===== src/rtl/dmem_arb_pkg.sv =====
// Shared types and default widths for the data-memory arbiter.
package dmem_arb_pkg;

  localparam int DATA_W_DEF = 32;
  localparam int ADDR_W_DEF = 32;
  localparam int LEN_W_DEF  = 4;

  typedef enum logic {
    IDLE  = 1'b0,
    BURST = 1'b1
  } state_t;

  typedef enum logic {
    REQ_CPU = 1'b0,
    REQ_DMA = 1'b1
  } req_id_t;

endpackage


===== src/rtl/dmem_burst_ctr.sv =====
// DMA burst bookkeeping: next beat address and beats still to go.
module dmem_burst_ctr
  import dmem_arb_pkg::*;
#(
  parameter int ADDR_W = ADDR_W_DEF,
  parameter int LEN_W  = LEN_W_DEF
) (
  input  logic              clk,
  input  logic              reset,
  input  logic              load,
  input  logic [ADDR_W-1:0] start_addr,
  input  logic [LEN_W-1:0]  len,
  input  logic              step,
  output logic [ADDR_W-1:0] addr,
  output logic              last
);

  logic [LEN_W-1:0] remaining;

  // Beat 0 is issued from start_addr directly, so the register holds start+1.
  always_ff @(posedge clk) begin
    if (reset) begin
      addr      <= '0;
      remaining <= '0;
    end else if (load) begin
      addr      <= start_addr + ADDR_W'(1);
      remaining <= len;
    end else if (step) begin
      addr      <= addr + ADDR_W'(1);
      remaining <= remaining - LEN_W'(1);
    end
  end

  assign last = (remaining == LEN_W'(1));

endmodule


===== src/rtl/dmem_arbiter.sv =====
// Round-robin arbiter sharing the single-port data memory between the CPU
// load/store unit and a burst-capable DMA engine.
module dmem_arbiter
  import dmem_arb_pkg::*;
#(
  parameter int DATA_W = DATA_W_DEF,
  parameter int ADDR_W = ADDR_W_DEF,
  parameter int LEN_W  = LEN_W_DEF
) (
  input  logic              clk,
  input  logic              reset,
  input  logic              cpu_req,
  input  logic              cpu_we,
  input  logic [ADDR_W-1:0] cpu_addr,
  input  logic [DATA_W-1:0] cpu_wdata,
  output logic              cpu_gnt,
  output logic [DATA_W-1:0] cpu_rdata,
  output logic              cpu_rvalid,
  input  logic              dma_req,
  input  logic              dma_we,
  input  logic [ADDR_W-1:0] dma_addr,
  input  logic [LEN_W-1:0]  dma_len,
  input  logic [DATA_W-1:0] dma_wdata,
  output logic              dma_gnt,
  output logic [DATA_W-1:0] dma_rdata,
  output logic              dma_rvalid,
  output logic              dma_done,
  output logic              mem_read,
  output logic              mem_write,
  output logic [ADDR_W-1:0] mem_addr,
  output logic [DATA_W-1:0] mem_wdata,
  input  logic [DATA_W-1:0] mem_rdata
);

  state_t            state, state_next;
  req_id_t           last_grant, last_grant_next;
  logic              burst_we;
  logic              done_next;
  logic              ctr_load, ctr_step, ctr_last;
  logic [ADDR_W-1:0] ctr_addr;
  logic              pick_cpu;

  dmem_burst_ctr #(.ADDR_W(ADDR_W), .LEN_W(LEN_W)) u_burst_ctr (
    .clk        (clk),
    .reset      (reset),
    .load       (ctr_load),
    .start_addr (dma_addr),
    .len        (dma_len),
    .step       (ctr_step),
    .addr       (ctr_addr),
    .last       (ctr_last)
  );

  always_comb begin
    state_next      = state;
    last_grant_next = last_grant;
    cpu_gnt         = 1'b0;
    dma_gnt         = 1'b0;
    mem_read        = 1'b0;
    mem_write       = 1'b0;
    mem_addr        = '0;
    mem_wdata       = '0;
    ctr_load        = 1'b0;
    ctr_step        = 1'b0;
    done_next       = 1'b0;
    // On a tie the CPU wins unless it was the most recent grantee.
    pick_cpu        = cpu_req && (!dma_req || (last_grant == REQ_DMA));
    if (!reset) begin
      unique case (state)
        IDLE: begin
          if (pick_cpu) begin
            cpu_gnt         = 1'b1;
            mem_read        = !cpu_we;
            mem_write       = cpu_we;
            mem_addr        = cpu_addr;
            mem_wdata       = cpu_wdata;
            last_grant_next = REQ_CPU;
          end else if (dma_req) begin
            dma_gnt         = 1'b1;
            mem_read        = !dma_we;
            mem_write       = dma_we;
            mem_addr        = dma_addr;
            mem_wdata       = dma_wdata;
            ctr_load        = 1'b1;
            last_grant_next = REQ_DMA;
            if (dma_len != '0) state_next = BURST;
            else               done_next  = 1'b1;
          end
        end
        BURST: begin
          if (dma_req) begin
            dma_gnt   = 1'b1;
            mem_read  = !burst_we;
            mem_write = burst_we;
            mem_addr  = ctr_addr;
            mem_wdata = dma_wdata;
            ctr_step  = 1'b1;
            if (ctr_last) begin
              state_next = IDLE;
              done_next  = 1'b1;
            end
          end else begin
            state_next = IDLE;
            done_next  = 1'b1;
          end
        end
        default: state_next = IDLE;
      endcase
    end
  end

  always_ff @(posedge clk) begin
    if (reset) begin
      state      <= IDLE;
      last_grant <= REQ_DMA;
      burst_we   <= 1'b0;
      cpu_rdata  <= '0;
      cpu_rvalid <= 1'b0;
      dma_rdata  <= '0;
      dma_rvalid <= 1'b0;
      dma_done   <= 1'b0;
    end else begin
      state      <= state_next;
      last_grant <= last_grant_next;
      if (ctr_load) burst_we <= dma_we;
      cpu_rvalid <= cpu_gnt && mem_read;
      if (cpu_gnt && mem_read) cpu_rdata <= mem_rdata;
      dma_rvalid <= dma_gnt && mem_read;
      if (dma_gnt && mem_read) dma_rdata <= mem_rdata;
      dma_done   <= done_next;
    end
  end

endmodule


===== config.mk =====
export PLATFORM = asap7
export DESIGN_NAME = dmem_arbiter
export DESIGN_NICKNAME = d
export VERILOG_FILES = /design/src/rtl/dmem_arb_pkg.sv /design/src/rtl/dmem_burst_ctr.sv /design/src/rtl/dmem_arbiter.sv
export SDC_FILE = /design/constraint.sdc
export NUM_CORES = 1
export LEC_CHECK = 0
export BUFFER_PORTS_ARGS = -buffer_cell BUFx4_ASAP7_75t_R
export CAP_MARGIN = 20
export CORE_AREA = 0.5 0.5 11 19
export CORNER = TC
export DETAILED_ROUTE_END_ITERATION = 12
export DIE_AREA = 0 0 11.5 19.5
export GPL_ROUTABILITY_DRIVEN = 1
export GPL_TIMING_DRIVEN = 0
export PLACE_DENSITY_LB_ADDON = 0.12
export SYNTH_ARGS = -nofsm -noshare
export SYNTH_HDL_FRONTEND = slang
export SYNTH_SLANG_ARGS = --single-unit
export TNS_END_PERCENT = 50

===== constraint.sdc =====
# times in ps, capacitances in fF
create_clock -name clk -period 526 [get_ports clk]
set_input_delay 26.3 -clock clk [delete_from_list [all_inputs] [get_ports clk]]
set_output_delay 26.3 -clock clk [all_outputs]
set_load 1 [all_outputs]

# Word-level counts from Yosys, hierarchy flattened
# Index checks and enable logic that the tools add are counted.
[classes]
addsub = 3
eq_ne = 1
n_mux = 48
bitwise_logic = 1
reduce_logical = 12
[ops]
columns = ["operator", "n"]
rows = [
  ["$mux W32", 9],
  ["$pmux W32 S2", 2],
  ["$add A32 B1 Y32 const B", 2],
  ["$mux W1", 30],
  ["$pmux W1 S2", 5],
  ["$mux W4", 2],
  ["$eq A4 B1 Y1 const B", 1],
  ["$logic_not A1 Y1", 4],
  ["$reduce_bool A2 Y1", 2],
  ["$reduce_bool A4 Y1", 1],
  ["$sub A4 B1 Y4 const B", 1],
  ["$logic_and A1 B1 Y1", 3],
  ["$reduce_and A2 Y1", 1],
  ["$logic_or A1 B1 Y1", 1],
  ["$not A1 Y1", 1],
]
[word_totals]
regBits = 106
input_bits = 170
out_inout_bits = 135
wordCells = 75

# Longest topological paths before layout
# Gate-level depths: netlist of the first run.
[depth]
ltp_word = 7
ltp_mapped = 11
ltp_nobuf = 8

# Modules after synthesis
# From an unflattened synthesis of the first run, not the netlist that was laid out.
[unflattened]
cells_unflattened = 801
hier_area_um2 = 96.097
[by_module_without_submodules]
columns = ["module", "n_inst", "cells_each", "area_each_um2", "seq_area_each_um2"]
rows = [
  ["dmem_arbiter", 1, 446, 54.704, 20.412],
  ["dmem_burst_ctr", 1, 355, 41.393, 10.498],
]

# Worst setup path before layout of the first run
# OpenSTA, ideal clock, no wires.
[synth_timing]
kind = "register to register"
startpoint = "register state"
endpoint = "register u_burst_ctr.addr[23]"
setup_ps = 21.1
arrival_time_ps = 367.0
required_ps = 504.9
path_slack_ps = 137.9
path_stages_with_launch = 12
n_path_buf = 3
synth_period_minus_slack_ps = 388.1
cell_sequence = "DFFHQNx1 -> BUFx6f -> AND2x4 -> OA211x2 -> BUFx6f -> OR4x1 -> AO22x1 -> OR3x1 -> BUFx3 -> OA211x2 -> OR3x1 -> OAI21x1"
[synth_between]
elab_chain_len = 3
elab_cells_between_ends = 6
cone_classes = "5 x mux; 1 x reduce/logical"
[synth_lines]
columns = ["item", "line", "rtl"]
rows = [
  ["start, declared", "dmem_arbiter.sv:35", "state_t state, state_next;"],
  ["start signal, assigned", "dmem_arbiter.sv:123", "state <= state_next;"],
  ["$mux W1", "dmem_arbiter.sv:69", "unique case (state)"],
  ["$mux W1", "dmem_arbiter.sv:68", "if (!reset) begin"],
  ["$mux W32 or $reduce_bool A2 Y1 (tied branches)", "--", ""],
  ["end signal, assigned", "dmem_burst_ctr.sv:26", "addr <= start_addr + ADDR_W'(1);"],
  ["end signal, assigned", "dmem_burst_ctr.sv:29", "addr <= addr + ADDR_W'(1);"],
  ["end, declared", "dmem_burst_ctr.sv:14", "output logic [ADDR_W-1:0] addr,"],
]
# Parallel ways exist; a longest one is shown, timed or not.
# A chain may end at the register's enable or synchronous reset.

# Final worst setup path of the first run
[layout_timing]
startpoint = "register state"
endpoint = "output mem_addr[1]"
[layout_between]
elab_chain_len = 3
[layout_lines]
columns = ["item", "line", "rtl"]
rows = [
  ["$not A1 Y1 (no source line)", "--", ""],
  ["$pmux W32 S2 *", "dmem_arbiter.sv:69", ""],
  ["$mux W32 *", "dmem_arbiter.sv:68", ""],
  ["end, declared", "dmem_arbiter.sv:30", "output logic [ADDR_W-1:0] mem_addr,"],
]
# Every way passes the cells marked *; elsewhere a longest branch is shown, timed or not.

==> reports/qor.tcl, run 1 <==
set qor(status) {finished clean}
set qor(detailroute.wirelength.m3_mm) 1.71
set qor(r2r_setup_slack_ps) 106
set qor(final_net_count) 1368
set qor(unique_masters_post_synth) 36
set qor(internal_power_uw) 408
set qor(placedInstanceArea_um2) 131
set qor(synth_simple_gate_area_share) 0.214
set qor(worst_r2r_path_depth) 11
set qor(hold_ws_ps) 5.65
set qor(dr.first_iter.drc_count) 252
set qor(place_inst) 1254
set qor(routedWlPerCell_um) 2.42
set qor(postRouteWirelength_mm) 3.25
set qor(synth_comb_area_leader) {compound AO/OA/AOI/OAI gates}
set qor(asyncSetResetFlopFracSynth) 0
set qor(clock-root-buffer) {BUFx4}
set qor(hp-class) {in -> reg}
set qor(maxCapViolations) 0
set qor(synth.yosys.warnings) 1
set qor(count_of_nets_left_with_antenna_violations_after_detail_routing) 0
set qor(firstDrtPassIters) 6
set qor(floorplan.die.height_um) 19.5
set qor(drt_drc_violations_left) 0
set qor(critPathLaunchType) {flop}
set qor(gpl.final_weighted_congestion) 0.590
set qor(initial_utilization) 0.504
set qor(final_cell_mix) {311 x BUFx4, 131 x BUFx2, 116 x INVx1}
set qor(clk_path_buf_depth) 2
set qor(seq_power_share) 0.442
set qor(tightestPinTransition_ps) 93.1
set qor(sw_frac_of_total) 0.310
set qor(synth_flop_cell) {DFFHQNx1}
set qor(dp_hpwl_mm) 2.54
set qor(setup_tns_ps) 0
set qor(synth_largest_area_cell) {DFFHQNx1}
set qor(rows) 68
set qor(tritoncts_clock_tree) {done}
set qor(syn-mean-instance-area_um2) 0.118
set qor(area.growth.synth_to_final_pct) 44.0
set qor(timing.critical_path.arrival_ps) 490
set qor(numPortBuffers) 302
set qor(vdd.ir_drop.worst_uv) 2670
set qor(synth_sequential_area_ratio) 0.320
set qor(timing.slew.headroom) 0.709
set qor(holdPathStages) 4
set qor(worst_clock_skew_ps) 6.21
set qor(route.layer.m2.wl_um) 956
set qor(wire_length_of_the_first_global_routing_pass_mm) 4.95
set qor(viasPerCell) 7.67
set qor(grt_overflow_total) 0
set qor(synthDominantCellAreaShare) 0.320
set qor(antenna-diode-count) 0
set qor(yosys-top-cells-area) {DFFHQNx1 32%, AO21x1 9.3%, OA211x2 5.8%}
set qor(pwr-share-comb) 0.321
set qor(compound_gate_fraction_of_synth_area) 0.345
set qor(layout_commonest_cell) {BUFx4}
set qor(floorplan.die.width_um) 11.5
set qor(core_um2) 191
set qor(fp.dieArea_um2) 224
set qor(clk_transition_reported_paths_ps) 35
set qor(setup_violations) 0
set qor(syn-instance-count) 816
set qor(post_synth_xor_area_fraction) 0.0133
set qor(i_o_pins) 305
set qor(cts_htree_levels) 3
set qor(clock_latency_on_the_worst_skew_pair_ps) 71
set qor(number_of_global_route_vias_before_repair) 9507
set qor(synth.cell_area_um2) 96.5
set qor(postSynthNetCount) 986
set qor(fmaxAchievable_mhz) 1940
set qor(numClockSinks) 106
set qor(post_synth_fa_ha_maj_area_fraction) 0
set qor(critPathCaptureType) {output port}
set qor(unrepaired_setup_endpoints_after_global_routing) {false}
set qor(tritoncts.num_buffers) 9
set qor(final_cell_count_no_fill) 1339
set qor(m4_wirelength_um) 371
set qor(finalInstanceArea_um2) 139
set qor(layout-drive-gt1-share) 0.500
set qor(worst-setup-path-type) {reg -> out}
set qor(ys_ff_latch) 106
set qor(powerDensity_nw_per_um2) 4260
set qor(cp_max_fo) 10
set qor(p_clk_frac) 0.236
set qor(post-cts-setup-buffer-count) 0
set qor(route.vias.total) 10300
set qor(final.period_utilization) 0.981
set qor(final.min_clock_period_ps) 516
set qor(timing.critical_path.required_ps) 500
set qor(finalHoldViolCount) 0
set qor(switching_power_uw) 183
set qor(standby_leakage_power_uw) 0.141
set qor(pin_count_of_the_biggest_net_entering_global_routing) 21
set qor(slew_viol_final) 0
set qor(grt_use_total) 0.173
[final cells by class]
| cell class | instances | area, um^2 |
|---|---|---|
| fillers | 1093 | 52.5 |
| repair buffers | 371 | 35.9 |
| flip-flops and latches | 106 | 30.9 |
| clock inverters | 6 | 1.52 |
| multi-input cells | 524 | 55.1 |
| inverters | 117 | 5.13 |
| plain buffers | 69 | 5.31 |
| well taps | 136 | 3.97 |
| clock buffers | 10 | 1.04 |
[cell usage after synthesis (13+ instances only)]
| master | instances |
|---|---|
| AND2x2 | 36 |
| AND3x1 | 52 |
| AO21x1 | 103 |
| AO221x1 | 23 |
| AO222x2 | 16 |
| AO32x1 | 45 |
| AOI21x1 | 13 |
| BUFx2 | 64 |
| DFFHQNx1 | 106 |
| INVx1 | 116 |
| NAND2x1 | 47 |
| OA211x2 | 48 |
| OA21x2 | 20 |
| OR2x2 | 13 |
| OR3x1 | 30 |
| OR4x1 | 14 |
[through the flow]
stage                     utilization  setup slack, ps  power, uW
after floorplan                     -              138        365
after global placement          0.686             86.1        450
after detailed placement        0.686             85.5        451
after CTS                       0.725             5.67        589
after global routing            0.726            0.504        605
final                           0.726             9.97        592
[state kept, by name, indices dropped and copies added (netlist names)]
signal                 flops
burst_we                   1
cpu_rdata                 32
cpu_rvalid                 1
dma_done                   1
dma_rdata                 32
dma_rvalid                 1
last_grant                 1
state                      1
u_burst_ctr.addr          32
u_burst_ctr.remaining      4
[worst max-delay path, stage by stage (launching register included)]
cell      delay, ps
DFFHQNx1         58
BUFx6f           25
AND2x4           22
OA211x2          43
BUFx6f           25
BUFx2            35
BUFx2            43
BUFx3            39
BUFx2            42
AO222x2          49
BUFx4            27
[repair_timing]
item	4_1_cts	5_1_grt
hold endpoints to repair	70	1
endpoints found under the setup margin	0	16
hold buffers	68	1
gates resized for setup	0	2
[routing by layer]
metal	GRT usage	vias to the layer above	share of wire
M1	-	3728	-
M2	0.340	5351	0.29
M3	0.387	958	0.53
M4	0.0465	235	0.11
M5	0.0632	0	0.064
M6	0	0	0
M7	0	-	0
[power by group through the flow]
| stage | Sequential, uW | Combinational (uW) | Clock (uW) |
|---|---|---|---|
| 2_1_floorplan | 271 | 93.7 | 0 |
| 3_3_place_gp | 272 | 178 | 0 |
| 3_5_place_dp | 272 | 179 | 0 |
| 4_1_cts | 261 | 188 | 139 |
| 5_1_grt | 262 | 197 | 146 |
| 6_report | 262 | 190 | 140 |
[kinds of logic (layout without fill, tap and decap cells)]
kind of cell / Yosys count / count (layout)
xor gates and xnor gates: 8 / 8
and+or+nand+nor: 224 / 224
DFF: 106 / 106
AOI/OAI and AO/OA: 292 / 292
buffers and inverters: 186 / 573
[worst paths after layout]
kind / from / end
worst min register to register: u_burst_ctr.addr[16] / u_burst_ctr.addr[16]
worst max register to register: state / u_burst_ctr.addr[23]
worst max-delay path: state / mem_addr[1]
worst min-delay path: dma_len[3] / u_burst_ctr.remaining[3]
Note: power is estimated with default switching activity, not from simulation.
==> run 2: changes to the inputs <==
--- a/config.mk
+++ b/config.mk
@@ -7,13 +7,13 @@
 export LEC_CHECK = 0
 export BUFFER_PORTS_ARGS = -buffer_cell BUFx4_ASAP7_75t_R
 export CAP_MARGIN = 20
-export CORE_AREA = 0.5 0.5 11 19
+export CORE_AREA = 0.5 0.5 13.8 15.3
 export CORNER = TC
 export DETAILED_ROUTE_END_ITERATION = 12
-export DIE_AREA = 0 0 11.5 19.5
+export DIE_AREA = 0 0 14.3 15.8
 export GPL_ROUTABILITY_DRIVEN = 1
 export GPL_TIMING_DRIVEN = 0
-export PLACE_DENSITY_LB_ADDON = 0.12
+export PLACE_DENSITY = 0.93
 export SYNTH_ARGS = -nofsm -noshare
 export SYNTH_HDL_FRONTEND = slang
 export SYNTH_SLANG_ARGS = --single-unit
==> run 2 against run 1 <==
Critical path depth unchanged. Via count increased by 0.57%. Maximum frequency increased by 0.40%. Combinational power about the same. First-iteration DRC count decreased by 5.6%. Sequential power about the same.
==> reports/qor.tcl, run 2 (synthesis gave the netlist of run 1 again) <==
set qor(slew_viol_final) 0 ;# unchanged
set qor(pin_count_of_the_biggest_net_entering_global_routing) 21 ;# unchanged
set qor(fmaxAchievable_mhz) 1950 ;# +0.40%
set qor(firstDrtPassIters) 4 ;# -2
set qor(setup_tns_ps) 0 ;# unchanged
set qor(route.layer.m2.wl_um) 935 ;# -2.2%
set qor(pwr-share-comb) 0.313 ;# -0.008
set qor(cp_max_fo) 10 ;# unchanged
set qor(final.min_clock_period_ps) 514 ;# -2.07 ps
set qor(post-cts-setup-buffer-count) 0 ;# unchanged
set qor(finalHoldViolCount) 0 ;# unchanged
set qor(powerDensity_nw_per_um2) 4400 ;# +3.2%
set qor(timing.critical_path.required_ps) 500 ;# about the same
set qor(gpl.final_weighted_congestion) 0.606 ;# +2.7%
set qor(detailroute.wirelength.m3_mm) 1.57 ;# -8.4%
set qor(master_of_the_slowest_instance_on_the_critical_path) {DFFHQNx1}
set qor(setup_violations) 0 ;# unchanged
set qor(hp-class) {in -> reg}
set qor(layout_commonest_cell) {BUFx4}
set qor(numClockSinks) 106 ;# unchanged
set qor(rows) 54 ;# -21%
set qor(timing.slew.headroom) 0.703 ;# -0.00630
set qor(seq_power_share) 0.431 ;# -0.011
set qor(cts_htree_levels) 3 ;# unchanged
set qor(number_of_global_route_vias_before_repair) 9441 ;# -0.69%
set qor(holdPathStages) 4 ;# unchanged
set qor(routedWlPerCell_um) 2.43 ;# +0.18%
set qor(tritoncts.num_buffers) 9 ;# unchanged
set qor(critPathLaunchType) {flop}
set qor(status) {finished clean}
set qor(standby_leakage_power_uw) 0.141 ;# +0.38%
set qor(drt_drc_violations_left) 0 ;# unchanged
set qor(worst_clock_skew_ps) 5.65 ;# -0.560 ps
set qor(internal_power_uw) 424 ;# +3.7%
set qor(floorplan.die.width_um) 14.3 ;# +24%
set qor(place_inst) 1226 ;# -2.2%
set qor(vdd.ir_drop.worst_uv) 2040 ;# -24%
set qor(dp_hpwl_mm) 2.36 ;# -7.2%
set qor(sw_frac_of_total) 0.302 ;# -0.00794
set qor(clk_path_buf_depth) 2 ;# unchanged
set qor(grt_use_total) 0.167 ;# -0.00628
set qor(worst-setup-path-type) {reg -> out}
set qor(final_net_count) 1368 ;# unchanged
set qor(final_cell_count_no_fill) 1311 ;# -2.1%
set qor(unrepaired_setup_endpoints_after_global_routing) {false}
set qor(viasPerCell) 7.88 ;# +2.7%
set qor(initial_utilization) 0.500 ;# -0.00404
set qor(critPathCaptureType) {output port}
set qor(total_of_fill_cells_in_the_finished_design) 906 ;# -17%
set qor(clk_transition_reported_paths_ps) 34 ;# about the same
set qor(critical_path.cell_chain) {BUFx6f, AND2x4, OA211x2, BUFx6f, BUFx2, BUFx2, BUFx2, BUFx2, AO222x2, BUFx4}
set qor(wire_length_of_the_first_global_routing_pass_mm) 4.78 ;# -3.4%
set qor(i_o_pins) 305 ;# unchanged
set qor(tritoncts_clock_tree) {done}
set qor(final.period_utilization) 0.977 ;# -0.00394
set qor(switching_power_uw) 183 ;# about the same
set qor(layout_top_registers) {cpu_rdata x32, dma_rdata x32, u_burst_ctr.addr x32}
set qor(p_clk_frac) 0.255 ;# +0.019
set qor(area.growth.synth_to_final_pct) 43.0
set qor(clock_latency_on_the_worst_skew_pair_ps) 70 ;# about the same
set qor(core_um2) 193 ;# +0.81%
set qor(timing.critical_path.mode_cell) {BUFx2}
set qor(m4_wirelength_um) 540 ;# +46%
set qor(count_of_nets_left_with_antenna_violations_after_detail_routing) 0 ;# unchanged
set qor(maxCapViolations) 0 ;# unchanged
set qor(layout-drive-gt1-share) 0.500 ;# unchanged
set qor(antenna-diode-count) 0 ;# unchanged
set qor(final_cell_mix) {311 x BUFx4, 132 x BUFx2, 116 x INVx1}
set qor(postRouteWirelength_mm) 3.18 ;# -1.9%
set qor(tightestPinTransition_ps) 95.1 ;# +2.02 ps
set qor(critical-path-max-stage-delay_ps) 58 ;# about the same
set qor(floorplan.die.height_um) 15.8 ;# -19%
set qor(timing.critical_path.arrival_ps) 488 ;# -2 ps
set qor(clock-root-buffer) {BUFx4}
set qor(dr.first_iter.drc_count) 238 ;# -5.6%
set qor(route.vias.total) 10300 ;# +0.57%
set qor(grt_overflow_total) 0 ;# unchanged
set qor(fp.dieArea_um2) 226 ;# +0.75%
set qor(worst_r2r_path_depth) 11 ;# unchanged
set qor(numPortBuffers) 302 ;# unchanged
## run 2: changes by cell type in the layout (fill, tap and decap cells not counted), sizes merged
| cell | before | now |
|---|---|---|
| CKINVDC | 4 | 2 |
| INV | 119 | 121 |
## run 2: layout make-up
class / instances / area (um^2) / share of cell area
buffer: 69 / 5.29 / 0.0384
clock buffer: 10 / 1.36 / 0.00983
clock inverter: 6 / 1.14 / 0.00824
inverter: 117 / 5.13 / 0.0372
multi-input combinational: 524 / 55.1 / 0.400
sequential: 106 / 30.9 / 0.224
tap: 108 / 3.15 / 0.0228
timing repair buffer: 371 / 35.9 / 0.260
## run 2: metal layers
metal / track usage / vias up / share of wire
M5: 0.0497 / 0 / 0.044
M7: 0 / - / 0
M6: 0 / 0 / 0
M2: 0.351 / 5233 / 0.29
M1: - / 3728 / -
M3: 0.356 / 1189 / 0.49
M4: 0.0522 / 181 / 0.17
## run 2: per-stage QoR
step	hold WS, ps	setup slack [ps]	utilization	instance area (um^2)	total power, uW
floorplan	34.5	138	-	96.5	365
global placement	59.6	95.6	0.676	130	449
detailed placement	59.8	95.0	0.676	130	450
CTS	0.397	12.6	0.714	138	603
global route	2.34	4.54	0.715	138	619
finish	4.73	12.0	0.715	138	607
## run 2: power groups by stage
stage | Combinational (uW) | Sequential [uW] | Clock (uW)
floorplan | 93.7 | 271 | 0
global placement | 177 | 272 | 0
detailed placement | 178 | 272 | 0
CTS | 187 | 261 | 155
global route | 196 | 262 | 161
finish | 190 | 262 | 155
## run 2: repair_timing
item                                   4_1_cts  5_1_grt
gates resized for setup                      0        1
hold buffers                                67        2
setup endpoints to repair                    0        7
endpoints found under the hold margin       70        2
## run 2: worst max-delay path, delay by kind of cell (launching register included)
kind,cells,cell delay (ps)
buffers and inverters,7,239
AO/OA/AOI/OAI,2,92
flip-flops,1,58
AND/OR/NAND/NOR,1,22
## run 2: final timing paths
check                       startpoint              endpoint  slack (ps)
hold reg to reg   u_burst_ctr.addr[16]  u_burst_ctr.addr[16]          63
setup reg to reg                 state  u_burst_ctr.addr[23]         103
setup / recovery                 state          mem_addr[15]          12
hold / removal                   reset  u_burst_ctr.addr[15]           5
